[src/rtl/arbitro_mux_8bits.sv]
// Round-robin arbiter for two requesters. It owns the select of a shared 8-bit 2:1 mux and registers the selected byte.
// Optional forced release after TIMEOUT granted cycles when ARBITRO_TIMEOUT_EN is defined.
module arbitro_mux_8bits #(
   parameter  int unsigned TIMEOUT = 16,
   localparam int unsigned DADO_W  = 8
) (
   input  logic              clock,
   input  logic              reset_n,
   input  logic              req1,
   input  logic              req2,
   input  logic              libera1,
   input  logic              libera2,
   input  logic [DADO_W-1:0] dado1,
   input  logic [DADO_W-1:0] dado2,
   output logic              gnt1,
   output logic              gnt2,
   output logic              controle,
   output logic [DADO_W-1:0] saida,
   output logic              saida_valida,
   output logic              erro_timeout
);

   typedef enum logic [1:0] {
      OCIOSO   = 2'd0,
      CONCEDE1 = 2'd1,
      CONCEDE2 = 2'd2
   } estado_t;

   estado_t estado;
   logic    ultimo2;     // 1: requester 2 was the last one served
   logic    limite_c;
   logic    solta1_c, solta2_c;
   logic    revoga1_c, revoga2_c;
   logic    fim1_c, fim2_c;

   if (TIMEOUT < 2 || TIMEOUT > 255) begin : g_timeout_invalido
      $error("TIMEOUT must be within 2..255");
   end

   // A voluntary release (libera or dropped request) always wins over the timeout
   assign solta1_c  = gnt1 & (libera1 | ~req1);
   assign solta2_c  = gnt2 & (libera2 | ~req2);
   assign revoga1_c = gnt1 & ~solta1_c & limite_c;
   assign revoga2_c = gnt2 & ~solta2_c & limite_c;
   assign fim1_c    = solta1_c | revoga1_c;
   assign fim2_c    = solta2_c | revoga2_c;

`ifdef ARBITRO_TIMEOUT_EN
   localparam int unsigned CNT_W = $clog2(TIMEOUT + 1);

   logic [CNT_W-1:0] contador;
   logic             entra_c;

   assign limite_c = (contador == CNT_W'(TIMEOUT - 1));
   assign entra_c  = ((estado == OCIOSO) & (req1 | req2)) | (fim1_c & req2) | (fim2_c & req1);

   // Granted-cycle counter; restarts on every new grant, including handovers
   always_ff @(posedge clock) begin
      if (!reset_n) begin
         contador     <= '0;
         erro_timeout <= 1'b0;
      end else begin
         erro_timeout <= revoga1_c | revoga2_c;
         if (entra_c) begin
            contador <= '0;
         end else if (gnt1 | gnt2) begin
            contador <= contador + CNT_W'(1);
         end
      end
   end
`else
   assign limite_c     = 1'b0;
   assign erro_timeout = 1'b0;
`endif

   // Grant FSM with registered grants and mux select
   always_ff @(posedge clock) begin
      if (!reset_n) begin
         estado   <= OCIOSO;
         gnt1     <= 1'b0;
         gnt2     <= 1'b0;
         controle <= 1'b0;
         ultimo2  <= 1'b1;
      end else begin
         case (estado)
            OCIOSO: begin
               if (req1 && (!req2 || ultimo2)) begin
                  estado   <= CONCEDE1;
                  gnt1     <= 1'b1;
                  controle <= 1'b0;
               end else if (req2) begin
                  estado   <= CONCEDE2;
                  gnt2     <= 1'b1;
                  controle <= 1'b1;
               end
            end
            CONCEDE1: begin
               if (fim1_c) begin
                  ultimo2 <= 1'b0;
                  gnt1    <= 1'b0;
                  if (req2) begin
                     estado   <= CONCEDE2;
                     gnt2     <= 1'b1;
                     controle <= 1'b1;
                  end else begin
                     estado <= OCIOSO;
                  end
               end
            end
            CONCEDE2: begin
               if (fim2_c) begin
                  ultimo2 <= 1'b1;
                  gnt2    <= 1'b0;
                  if (req1) begin
                     estado   <= CONCEDE1;
                     gnt1     <= 1'b1;
                     controle <= 1'b0;
                  end else begin
                     estado <= OCIOSO;
                  end
               end
            end
            default: begin
               estado <= OCIOSO;
               gnt1   <= 1'b0;
               gnt2   <= 1'b0;
            end
         endcase
      end
   end

   // Capture the selected byte on every granted edge
   always_ff @(posedge clock) begin
      if (!reset_n) begin
         saida        <= '0;
         saida_valida <= 1'b0;
      end else if (gnt1 | gnt2) begin
         saida        <= controle ? dado2 : dado1;
         saida_valida <= 1'b1;
      end else begin
         saida_valida <= 1'b0;
      end
   end

endmodule

[config.mk]
export PLATFORM = asap7
export DESIGN_NAME = arbitro_mux_8bits
export DESIGN_NICKNAME = d
export VERILOG_FILES = /design/src/rtl/arbitro_mux_8bits.sv
export SDC_FILE = /design/constraint.sdc
export NUM_CORES = 1
export LEC_CHECK = 0
export ABC_AREA = 1
export BUFFER_PORTS_ARGS = -buffer_cell BUFx4_ASAP7_75t_R
export CAP_MARGIN = 25
export CORE_ASPECT_RATIO = 1.75
export CORE_MARGIN = 1.5
export CORE_UTILIZATION = 51
export CORNER = WC
export DETAILED_ROUTE_END_ITERATION = 8
export GPL_TIMING_DRIVEN = 0
export PLACE_DENSITY = 0.78
export REMOVE_ABC_BUFFERS = 1
export SLEW_MARGIN = 20
export SYNTH_ARGS = -nofsm -noshare
export SYNTH_HDL_FRONTEND = slang
export SYNTH_SLANG_ARGS = --single-unit
export TNS_END_PERCENT = 1
[constraint.sdc]
# times in ps, capacitances in fF
create_clock -name clock -period 375 [get_ports clock]
set_input_delay 37.5 -clock clock [delete_from_list [all_inputs] [get_ports clock]]
set_output_delay 37.5 -clock clock [all_outputs]
set_load 1 [all_outputs]
; Word-level counts from Yosys, hierarchy flattened
; Index checks and enable logic that the tools add are counted.
; Widths: inputs -> output; s select.
[classes]
bitwise = 7
add_sub_neg = 0
shift = 0
mux = 27
n_lt_le_gt_ge = 0
reduce_logical = 11
multipliers = 0
div_mod_pow = 0
eq_ne = 8
[ops]
columns = operator, n
row1 = $mux 1, 16
row2 = $mux 2, 5
row3 = $ne 2x2->1 const B, 5
row4 = $pmux 1 s3, 3
row5 = $reduce_and 3->1, 3
row6 = $mux 8, 1
row7 = $reduce_and 4->1, 2
row8 = $pmux 2 s3, 1
row9 = $ne 3x3->1 const B, 1
row10 = $or 1x1->1, 3
row11 = $reduce_bool 3->1, 1
row12 = $and 1x1->1, 2
row13 = $eq 2x1->1 const B, 1
row14 = $eq 2x2->1 const B, 1
row15 = $logic_not 2->1, 1
row16 = $not 1->1, 2
row17 = $pmux 1 s2, 1
row18 = $reduce_bool 2->1, 1
row19 = $logic_and 1x1->1, 1
row20 = $logic_not 1->1, 1
row21 = $logic_or 1x1->1, 1
[totals]
elab_cells = 60
latch_bits = 0
mem_count = 0
romBits = 0
output_inout_bits = 13
in_bits = 22
reg_bits = 15
mem_bits_rw = 0

; Depth between registers and ports, before layout
; Gate-level depths: netlist of the first run.
[depth]
ltp_word = 5
depth_mapped = 7
ltp_nobuf = 6

; Least setup slack after synthesis of the first run
; OpenSTA, ideal clock, no wires.
[synth_timing]
path_kind = register to register
from = reg gnt1
to = reg controle
path_slack_ps = 82.4
arrival_time_ps = 263.2
setup_time_ps = 29.5
period_less_slack_ps = 292.6
n_path_buf = 1
stages_incl_launch_ff = 8
cell_sequence = DFFHQNx1 -> BUFx12f -> INVx8 -> OAI21x1 -> NAND2x2 -> NAND3x1 -> AND2x4 -> NOR2x2
[synth_between]
elab_chain_len = 3
[synth_lines]
columns = item, line
row1 = from (decl), 15  ; output logic gnt1,
row2 = from (signal assigned), 80  ; gnt1 <= 1'b0;
row3 = from (signal assigned), 89  ; gnt1 <= 1'b1;
row4 = from (signal assigned), 100  ; gnt1 <= 1'b0;
row5 = $and 1x1->1, 41  ; assign solta1_c = gnt1 & (libera1 | ~req1);
row6 = $ne 2x2->1 (no source line), n/a
row7 = $reduce_and 4->1 (no source line), n/a
row8 = to (signal assigned), 82  ; controle <= 1'b0;
row9 = to (signal assigned), 90  ; controle <= 1'b0;
row10 = to (signal assigned), 94  ; controle <= 1'b1;
row11 = to (decl), 17  ; output logic controle,
; Every way passes these cells.
; A chain may end at the register's enable or synchronous reset.

; Final worst setup path of the first run
[layout_timing]
from = reg estado[0]
to = reg controle
[layout_between]
elab_chain_len = 3
word_cells_on_any_way = 9
cone_classes = eq/ne: 5 / mux: 1 / reduce/logical: 3
[layout_lines]
columns = item, line
row1 = from (decl), 29  ; estado_t estado;
row2 = from (signal assigned), 79  ; estado <= OCIOSO;
row3 = from (signal assigned), 88  ; estado <= CONCEDE1;
row4 = from (signal assigned), 92  ; estado <= CONCEDE2;
row5 = $eq 2x2->1 (tied with other cells), 85  ; case (estado)
row6 = $ne 2x2->1 (no source line) / $reduce_bool 3->1 (equally long branches), n/a
row7 = $reduce_and 4->1 (no source line), n/a
; Parallel ways exist; a longest one is shown, timed or not.

==> impl_metrics.csv, run 1 <==
group,metric,value,unit
outcome,status,"completed",
logic_synthesis,yosysWarnings,1,
route,routed_wl,293,um
clock_network,ctsResizeCount,0,
placed_design,io_buffers,33,
floorplanning,die_area,70.38,um^2
cells_and_area,ff_latch_area,4.374,um^2
route,drtIter0Drc,15,
placed_design,place_inst,185,
logic_synthesis,synth.avg_cell_area,0.1298,um^2
route,drc,0,
logic_synthesis,syn_area,14.41,um^2
floorplanning,core-area,26.97,um^2
route,ant_nets,0,
sta,final.setup.tns,0,ps
sta,rsz0062_at_grt,"no",
job,max-cap-violations,0,
logic_synthesis,synth-seq-cells,15,
placed_design,dpl_worst_slack,33.89,ps
sta,fmax,2875,MHz
clock_network,cts-buffers-inserted,3,
logic_synthesis,yosys.area.top_type_share,30.36,%
logic_synthesis,synth.distinct_cells,25,
grt,grt_use_total,5.323,%
logic_synthesis,synthFlopType,"DFFHQNx1",
cells_and_area,fill_cells,160,
cells_and_area,antenna_cells,0,
floorplanning,initial_utilization,53.41,%
clock_network,cts.clk_slew.worst_paths,46,ps
sta,period_minus_slack,347.9,ps
grt,grt_max_degree,13,
clock_network,cts_num_sinks,15,
placed_design,place_area,17.95,um^2
floorplanning,boundaryPins,35,
route,wl_per_cell,1.550,um
cells_and_area,final_util,68.11,%
sta,finalSetupViolations,0,
logic_synthesis,synth.most_common_cell,"DFFHQNx1",
power,vdd_ir_drop_max,2.583,mV
route,vias,1025,
clock_network,clk_latency,65,ps
logic_synthesis,synthArstFlopShare,0,%
sta,tightest_slew,173.2,ps
worst_setup_path,critPathMaxStageDelay,135,ps
clock_network,cts_setup_buffers,0,
clock_network,cts_tree,"built",
sta,drv_slew,0,
sta,whs,20.95,ps
sta,skew,6.198,ps
min_path,hold_class,"input pin to flip-flop",
cells_and_area,final_cell_count_no_fill,189,
placed_design,dpl.hpwl,251.5,um
worst_setup_path,cp_max_fo,6,
clock_network,cts-root-buf,"BUFx2",
sta,timing.final.crit_share,92.76,%
route,dr.pass1.iters,2,
logic_synthesis,synth_top_area_cell,"DFFHQNx1",
floorplanning,core.rowCount,25,
worst_setup_path,cp_cell_sequence,"INVx3 -> NOR2x2 -> NAND2x2 -> NAND3x1 -> AND2x4 -> NOR2x2",
floorplanning,die_x,7.017,um
worst_setup_path,cp.arrival,392,ps
clock_network,clk_path_buf_depth,2,
floorplanning,die_h,10.03,um
grt,grt_remaining_overflow,0,
grt,grt_pass1_vias,1036,
cells_and_area,drive_above_1_share,44.60,%
clock_network,cts_hold_buf,0,
cells_and_area,design_area,18.37,um^2
logic_synthesis,synth.area.top_cells,"DFFHQNx1, AO22x1, AOI21x1, NAND3x1, AND3x1",
worst_setup_path,cp-start-kind,"flip-flop",
power,cellLeakagePower,226.0,nW
logic_synthesis,syn_inst,111,
logic_synthesis,netlist_top_cells_count,"DFFHQNx1, INVx1, AND3x1, AO21x1",
sta,hold_viol_final,0,
cells_and_area,syn_to_final_growth,27.53,%
worst_setup_path,critical_path.most_common_cell,"NOR2x2",
logic_synthesis,seq_area_frac_synth,30.36,%
sta,setup_ws,27.14,ps
clock_network,ctsHtreeMaxLevel,1,
worst_setup_path,cp-end-kind,"flip-flop",
sta,relSlewSlack,45.88,%
cells_and_area,finalNetCount,162,
grt,grt_pass1_wl,478,um
placed_design,gp_congestion,0.4973,
cells_and_area,multi_input_area,7.538,um^2
worst_setup_path,required,419,ps
route,vias_per_cell,5.423,
power,powerDensity,7755,nW/um^2
worst_setup_path,path_class,"flip-flop to flip-flop",
power,p_total,142.5,uW
worst_setup_path,slowest_stage,"DFFHQNx1",
## layout by cell type, fill, tap and decap left out
cell type and instances:
NOR2x1 2, INVx8 2, DFFHQNx1 15, AND2x4 1, NOR2x2 3, BUFx10 1
AOI211x1 1, AO22x1 8, NAND2x2 3, AND2x2 8, INVx1 11, AOI21x1 8
AO21x1 9, BUFx2 3, OA21x2 2, AOI22x1 1, INVx3 3, INVx2 3
TIELOx1 1, BUFx4 33, AND3x1 9, NAND2x1 2, OAI21x1 5, NAND3x1 5
## cell families (layout without fill, tap and decap cells)
kind of cell           count (synthesis)  after routing  share of synthesized area [%]
flip-flops                            15             15                          30.36
buffers and inverters                 28             56                          17.00
AND/OR/NAND/NOR                       33             33                          25.40
other                                  1              1                         0.3036
AO/OA/AOI/OAI                         34             34                          26.92
## critical path: cells and delay by family (launching register included)
kind | cells | cell delay [ps]
buf+inv | 1 | 38
flops | 1 | 135
simple gates | 5 | 152
## routing by layer
| layer | vias up | GRT usage [%] | routed length, um |
|---|---|---|---|
| M1 | 416 | - | - |
| M2 | 528 | 9.143 | 95 |
| M3 | 61 | 11.77 | 152 |
| M4 | 20 | 2.175 | 25 |
| M5 | 0 | 2.658 | 20 |
| M6 | 0 | 0 | 0 |
| M7 | - | 0 | 0 |
## path summary, 6_finish.rpt
kind | startpoint | to | slack, ps | cells past startpoint
worst max-delay path | estado[0] | controle | 27 | 6
worst max register to register | estado[0] | controle | 27 | 6
worst min register to register | ultimo2 | ultimo2 | 87 | 1
worst min-delay path | reset_n | controle | 21 | 3
## power breakdown
part / switching [mW] / internal (mW)
Clock: 0.0125 / 0.0151
Combinational: 0.0256 / 0.0318
Sequential: 0.00916 / 0.0480
Total: 0.0473 / 0.0950
## sequential cells by signal, indices dropped and copies added, names as in the netlist
register,count
gnt2,1
estado,2
saida,8
gnt1,1
saida_valida,1
controle,1
ultimo2,1
## cell type report
| class | instances | share of cell area, % |
|---|---|---|
| flip-flops and latches | 15 | 23.81 |
| tie cells | 1 | 0.2381 |
| well taps | 50 | 7.937 |
| repair buffers | 33 | 18.33 |
| clock buffers | 4 | 2.302 |
| multi-input cells | 67 | 41.03 |
| inverters | 19 | 6.349 |
Note: power is estimated with default switching activity, not from simulation.
==> run 2: changes to the inputs <==
--- a/config.mk
+++ b/config.mk
@@ -8,3 +8,3 @@
 export ABC_AREA = 1
-export BUFFER_PORTS_ARGS = -buffer_cell BUFx4_ASAP7_75t_R
+export BUFFER_PORTS_ARGS = -buffer_cell BUFx2_ASAP7_75t_R
 export CAP_MARGIN = 25
==> constraint.sdc (replaced) <==
# times in ps, capacitances in fF
create_clock -name clock -period 375 [get_ports clock]
set_input_delay 56.25 -clock clock [delete_from_list [all_inputs] [get_ports clock]]
set_output_delay 56.25 -clock clock [all_outputs]
set_load 1 [all_outputs]
==> impl_metrics.csv, run 2 (synthesis results as in run 1) <==
group,metric,value,unit
grt,busiest_layer,"M3",
power,vdd_ir_drop_max,2.460,mV
route,route.m3.wl,143,um
floorplanning,core.rowCount,25,
sta,timing.final.crit_share,93.03,%
min_path,hold_class,"input pin to flip-flop",
power,power_frac_seq,43.8,%
placed_design,gp_congestion,0.4948,
clock_network,cts_tree,"built",
power,combPwrFrac,40.4,%
route,ant_nets,0,
grt,grt_remaining_overflow,0,
sta,tightest_slew,174.3,ps
cells_and_area,multi_input_area,7.538,um^2
worst_setup_path,critical_path.most_common_cell,"NOR2x2",
route,drc,0,
sta,skew,4.308,ps
power,pwr-share-clk,15.7,%
grt,grt_pass1_vias,1000,
placed_design,dpl.hpwl,242.4,um
sta,fmax,2866,MHz
route,routed-wl-m4,26,um
placed_design,io_buffers,33,
grt,grt_max_degree,13,
worst_setup_path,critPathMaxStageDelay,134,ps
worst_setup_path,slowest_stage,"DFFHQNx1",
cells_and_area,largest-register,"saida",
floorplanning,die_h,10.03,um
cells_and_area,fill_cells,177,
floorplanning,die_x,7.017,um
clock_network,cts_num_sinks,15,
clock_network,cts.clk_slew.worst_paths,43,ps
power,powerDensity,7529,nW/um^2
sta,finalSetupViolations,0,
cells_and_area,ff_latch_area,4.374,um^2
route,drtIter0Drc,20,
power,intPower,83.31,uW
route,dr.pass1.iters,2,
cells_and_area,largestRegisters,"saida x8, estado x2",
sta,period_minus_slack,348.9,ps
clock_network,cts-root-buf,"BUFx2",
clock_network,cts_setup_buffers,0,
cells_and_area,syn_to_final_growth,19.94,%
worst_setup_path,cp_max_fo,6,
worst_setup_path,required,419,ps
sta,hold_viol_final,0,
clock_network,clk_path_buf_depth,2,
cells_and_area,drive_above_1_share,44.60,%
route,vias,1010,
worst_setup_path,cp_cell_sequence,"INVx3 -> NOR2x2 -> NAND2x2 -> NAND3x1 -> AND2x4 -> NOR2x2",
power,p_sw,46.59,uW
route,wl_m2,93,um
sta,rsz0062_at_grt,"no",
cells_and_area,finalNetCount,162,
clock_network,ctsResizeCount,0,
worst_setup_path,cp-end-kind,"flip-flop",
sta,whs,38.50,ps
floorplanning,core-area,26.97,um^2
power,cellLeakagePower,190.2,nW
cells_and_area,largest_reg_flops,8,
grt,grt_use_total,4.967,%
floorplanning,boundaryPins,35,
worst_setup_path,cp-start-kind,"flip-flop",
job,max-cap-violations,0,
worst_setup_path,path_class,"flip-flop to flip-flop",
route,vias_per_cell,5.344,
floorplanning,die_area,70.38,um^2
route,routed_wl,284,um
sta,final.setup.tns,0,ps
worst_setup_path,cp.arrival,392,ps
cells_and_area,antenna_cells,0,
clock_network,clk_latency,63,ps
grt,grtUsagem3,11.24,%
grt,grtUsagem2,8.346,%
power,p_total,130.1,uW
outcome,status,"completed",
cells_and_area,most-common-layout-cells,"BUFx2, DFFHQNx1, INVx1",
route,wl_per_cell,1.503,um
grt,grt_pass1_wl,449,um
power,netSwitchingFraction,35.81,%
clock_network,cts_hold_buf,0,
grt,m4_usage,1.999,%
clock_network,ctsHtreeMaxLevel,1,
sta,drv_slew,0,
cells_and_area,final_common_cell,"BUFx2",
clock_network,cts-buffers-inserted,3,
floorplanning,initial_utilization,53.41,%
sta,relSlewSlack,45.54,%
[run 2: power by group through the flow]
stage | sequential [mW] | clock [mW] | combinational, mW
floorplan | 0.0575 | 0 | 0.0398
global placement | 0.0586 | 0 | 0.0522
detailed placement | 0.0589 | 0 | 0.0529
CTS | 0.0572 | 0.0203 | 0.0530
global route | 0.0576 | 0.0216 | 0.0555
finish | 0.0570 | 0.0204 | 0.0526
[run 2: worst max-delay path, delay by kind of cell, from the launching register on]
kind / cells / cell delay (ps)
flip-flops: 1 / 134
AND/OR/NAND/NOR: 5 / 154
buffers and inverters: 1 / 38
[run 2: layout make-up]
cell class	instances	area share, %
inverter	19	6.751
sequential	15	25.32
clock buffer	4	1.688
tie	1	0.2532
timing repair buffer	33	13.92
tap	50	8.439
multi-input combinational	67	43.63
[run 2: worst paths after layout]
check,slack [ps],start,end,cells after the start
worst min register to register,88,ultimo2,ultimo2,1
worst max-delay path,26,estado[0],controle,6
worst min-delay path,38,reset_n,controle,3
worst max register to register,26,estado[0],controle,6
[run 2: layer usage]
metal | part of all wire, % | up-vias
M1 | - | 416
M2 | 33 | 520
M3 | 50 | 54
M4 | 9.2 | 20
M5 | 7.0 | 0
M6 | 0 | 0
M7 | 0 | -
[run 2: stage by stage]
step / utilization [%] / instances / area [um^2] / setup WS (ps)
floorplan: - / 102 / 13.12 / 52.03
global placement: 62.97 / 185 / 16.99 / 36.77
detailed placement: 62.97 / 185 / 16.99 / 29.52
CTS: 64.05 / 189 / 17.28 / 26.06
global route: 64.05 / 189 / 17.28 / 14.23
finish: 64.05 / 189 / 17.28 / 26.13
==> run 3: changes to the inputs <==
CELL_PAD_IN_SITES_DETAIL_PLACEMENT = 1   (was not set)
CELL_PAD_IN_SITES_GLOBAL_PLACEMENT = 2   (was not set)
CORE_UTILIZATION = 32   (was 51)
==> impl_metrics.csv, run 3 (synthesis results as in run 1) <==
group,metric,value,unit
clock_network,cts.clk_slew.worst_paths,45,ps
worst_setup_path,path_buf_inv,1,
sta,hold_viol_final,0,
floorplanning,core.rowCount,32,
floorplanning,die_h,11.87,um
route,wl_m2,124,um
worst_setup_path,path_class,"flip-flop to flip-flop",
worst_setup_path,cp.arrival,394,ps
power,vdd_ir_drop_max,2.328,mV
placed_design,dpl_worst_slack,29.65,ps
route,drc,0,
cells_and_area,largestRegisters,"saida x8, estado x2",
clock_network,cts-buffers-inserted,3,
cells_and_area,most-common-layout-cells,"BUFx2, DFFHQNx1, INVx1",
route,drtIter0Drc,5,
sta,period_minus_slack,350.4,ps
cells_and_area,syn_to_final_growth,23.68,%
worst_setup_path,cp-start-kind,"flip-flop",
worst_setup_path,cp_top_family,"simple AND/OR/NAND/NOR gates",
power,cellLeakagePower,193.5,nW
clock_network,cts_tree,"built",
cells_and_area,finalNetCount,162,
clock_network,cts_num_sinks,15,
sta,tightest_slew,176.8,ps
route,vias_per_cell,4.882,
min_path,hold_class,"input pin to flip-flop",
sta,relSlewSlack,44.76,%
clock_network,cts_hold_buf,0,
sta,skew,5.816,ps
clock_network,clk_latency,65,ps
cells_and_area,largest-register,"saida",
placed_design,gp_congestion,0.4974,
worst_setup_path,cp_cell_sequence,"INVx3 -> NOR2x2 -> NAND2x2 -> NAND3x1 -> AND2x4 -> NOR2x2",
cells_and_area,antenna_cells,0,
sta,finalSetupViolations,0,
outcome,status,"completed",
sta,rsz0062_at_grt,"no",
floorplanning,die_x,8.071,um
cells_and_area,final_util,41.06,%
worst_setup_path,required,419,ps
grt,grt_use_total,4.094,%
sta,timing.final.crit_share,93.44,%
sta,final.setup.tns,0,ps
cells_and_area,drive_above_1_share,44.60,%
placed_design,io_buffers,33,
grt,grt_pass1_wl,506,um
grt,grt_max_degree,13,
route,vias,991,
floorplanning,boundaryPins,35,
placed_design,place_area,17.39,um^2
job,max-cap-violations,0,
sta,drv_slew,0,
route,dr.pass1.iters,2,
route,ant_nets,0,
clock_network,cts_setup_buffers,0,
cells_and_area,design_area,17.82,um^2
cells_and_area,final_common_cell,"BUFx2",
worst_setup_path,critPathMaxStageDelay,135,ps
clock_network,ctsHtreeMaxLevel,1,
grt,grt_pass1_vias,1062,
power,p_total,137.1,uW
floorplanning,initial_utilization,33.20,%
sta,fmax,2854,MHz
floorplanning,die_area,95.84,um^2
grt,grt_remaining_overflow,0,
power,powerDensity,7696,nW/um^2
route,routed-wl-m4,21,um
worst_setup_path,critical_path.most_common_cell,"NOR2x2",
clock_network,ctsResizeCount,0,
worst_setup_path,cp-end-kind,"flip-flop",
route,wl_per_cell,1.502,um
worst_setup_path,cp_max_fo,6,
cells_and_area,largest_reg_flops,8,
placed_design,dpl.hpwl,261.3,um
route,routed_wl,305,um
route,route.m3.wl,147,um
worst_setup_path,slowest_stage,"DFFHQNx1",
clock_network,clk_path_buf_depth,2,
floorplanning,core-area,43.39,um^2
clock_network,cts-root-buf,"BUFx2",
sta,setup_ws,24.59,ps
## run 3: changes by cell type in the layout (fill, tap and decap cells not counted)
cell / delta
BUFx10: +1
BUFx2: -1
## run 3: layout make-up
type | count | area, um^2
fillers | 307 | 25.57
multi-input cells | 67 | 7.538
flip-flops and latches | 15 | 4.374
repair buffers | 33 | 2.406
well taps | 64 | 1.866
inverters | 19 | 1.166
clock buffers | 4 | 0.4228
tie cells | 1 | 0.04374
## run 3: metrics by stage
| stage | hold slack [ps] | std cells |
|---|---|---|
| 2_1_floorplan | 58.95 | 102 |
| 3_3_place_gp | 89.75 | 199 |
| 3_5_place_dp | 90.03 | 199 |
| 4_1_cts | 38.82 | 203 |
| 5_1_grt | 39.82 | 203 |
| 6_report | 38.89 | 203 |
## run 3: routing by layer
metal  share of wire [%]  global-route usage [%]
M4                   6.9                   1.518
M3                    48                   8.521
M7                     0                       0
M6                     0                       0
M5                   3.6                   1.471
M2                    41                   8.284
## run 3: power by group
group,switching [mW],total (mW),leakage [nW],internal [mW]
registers,0.00908,0.0572,41.4,0.0480
logic,0.0255,0.0525,145,0.0268
clock network,0.0123,0.0274,7.07,0.0151
total,0.0469,0.137,193,0.0900
## run 3: worst paths after layout
check	startpoint	to	slack, ps	depth (start not counted)
worst min-delay path	reset_n	controle	39	3
worst max-delay path	estado[0]	controle	25	6
worst min register to register	ultimo2	ultimo2	88	1
worst max register to register	estado[0]	controle	25	6
## run 3: worst reg2reg max path, delay by kind of cell, from the launching register on
kind / cells / stage delay (ps)
DFF: 1 / 135
and+or+nand+nor: 5 / 155
buffers and inverters: 1 / 40
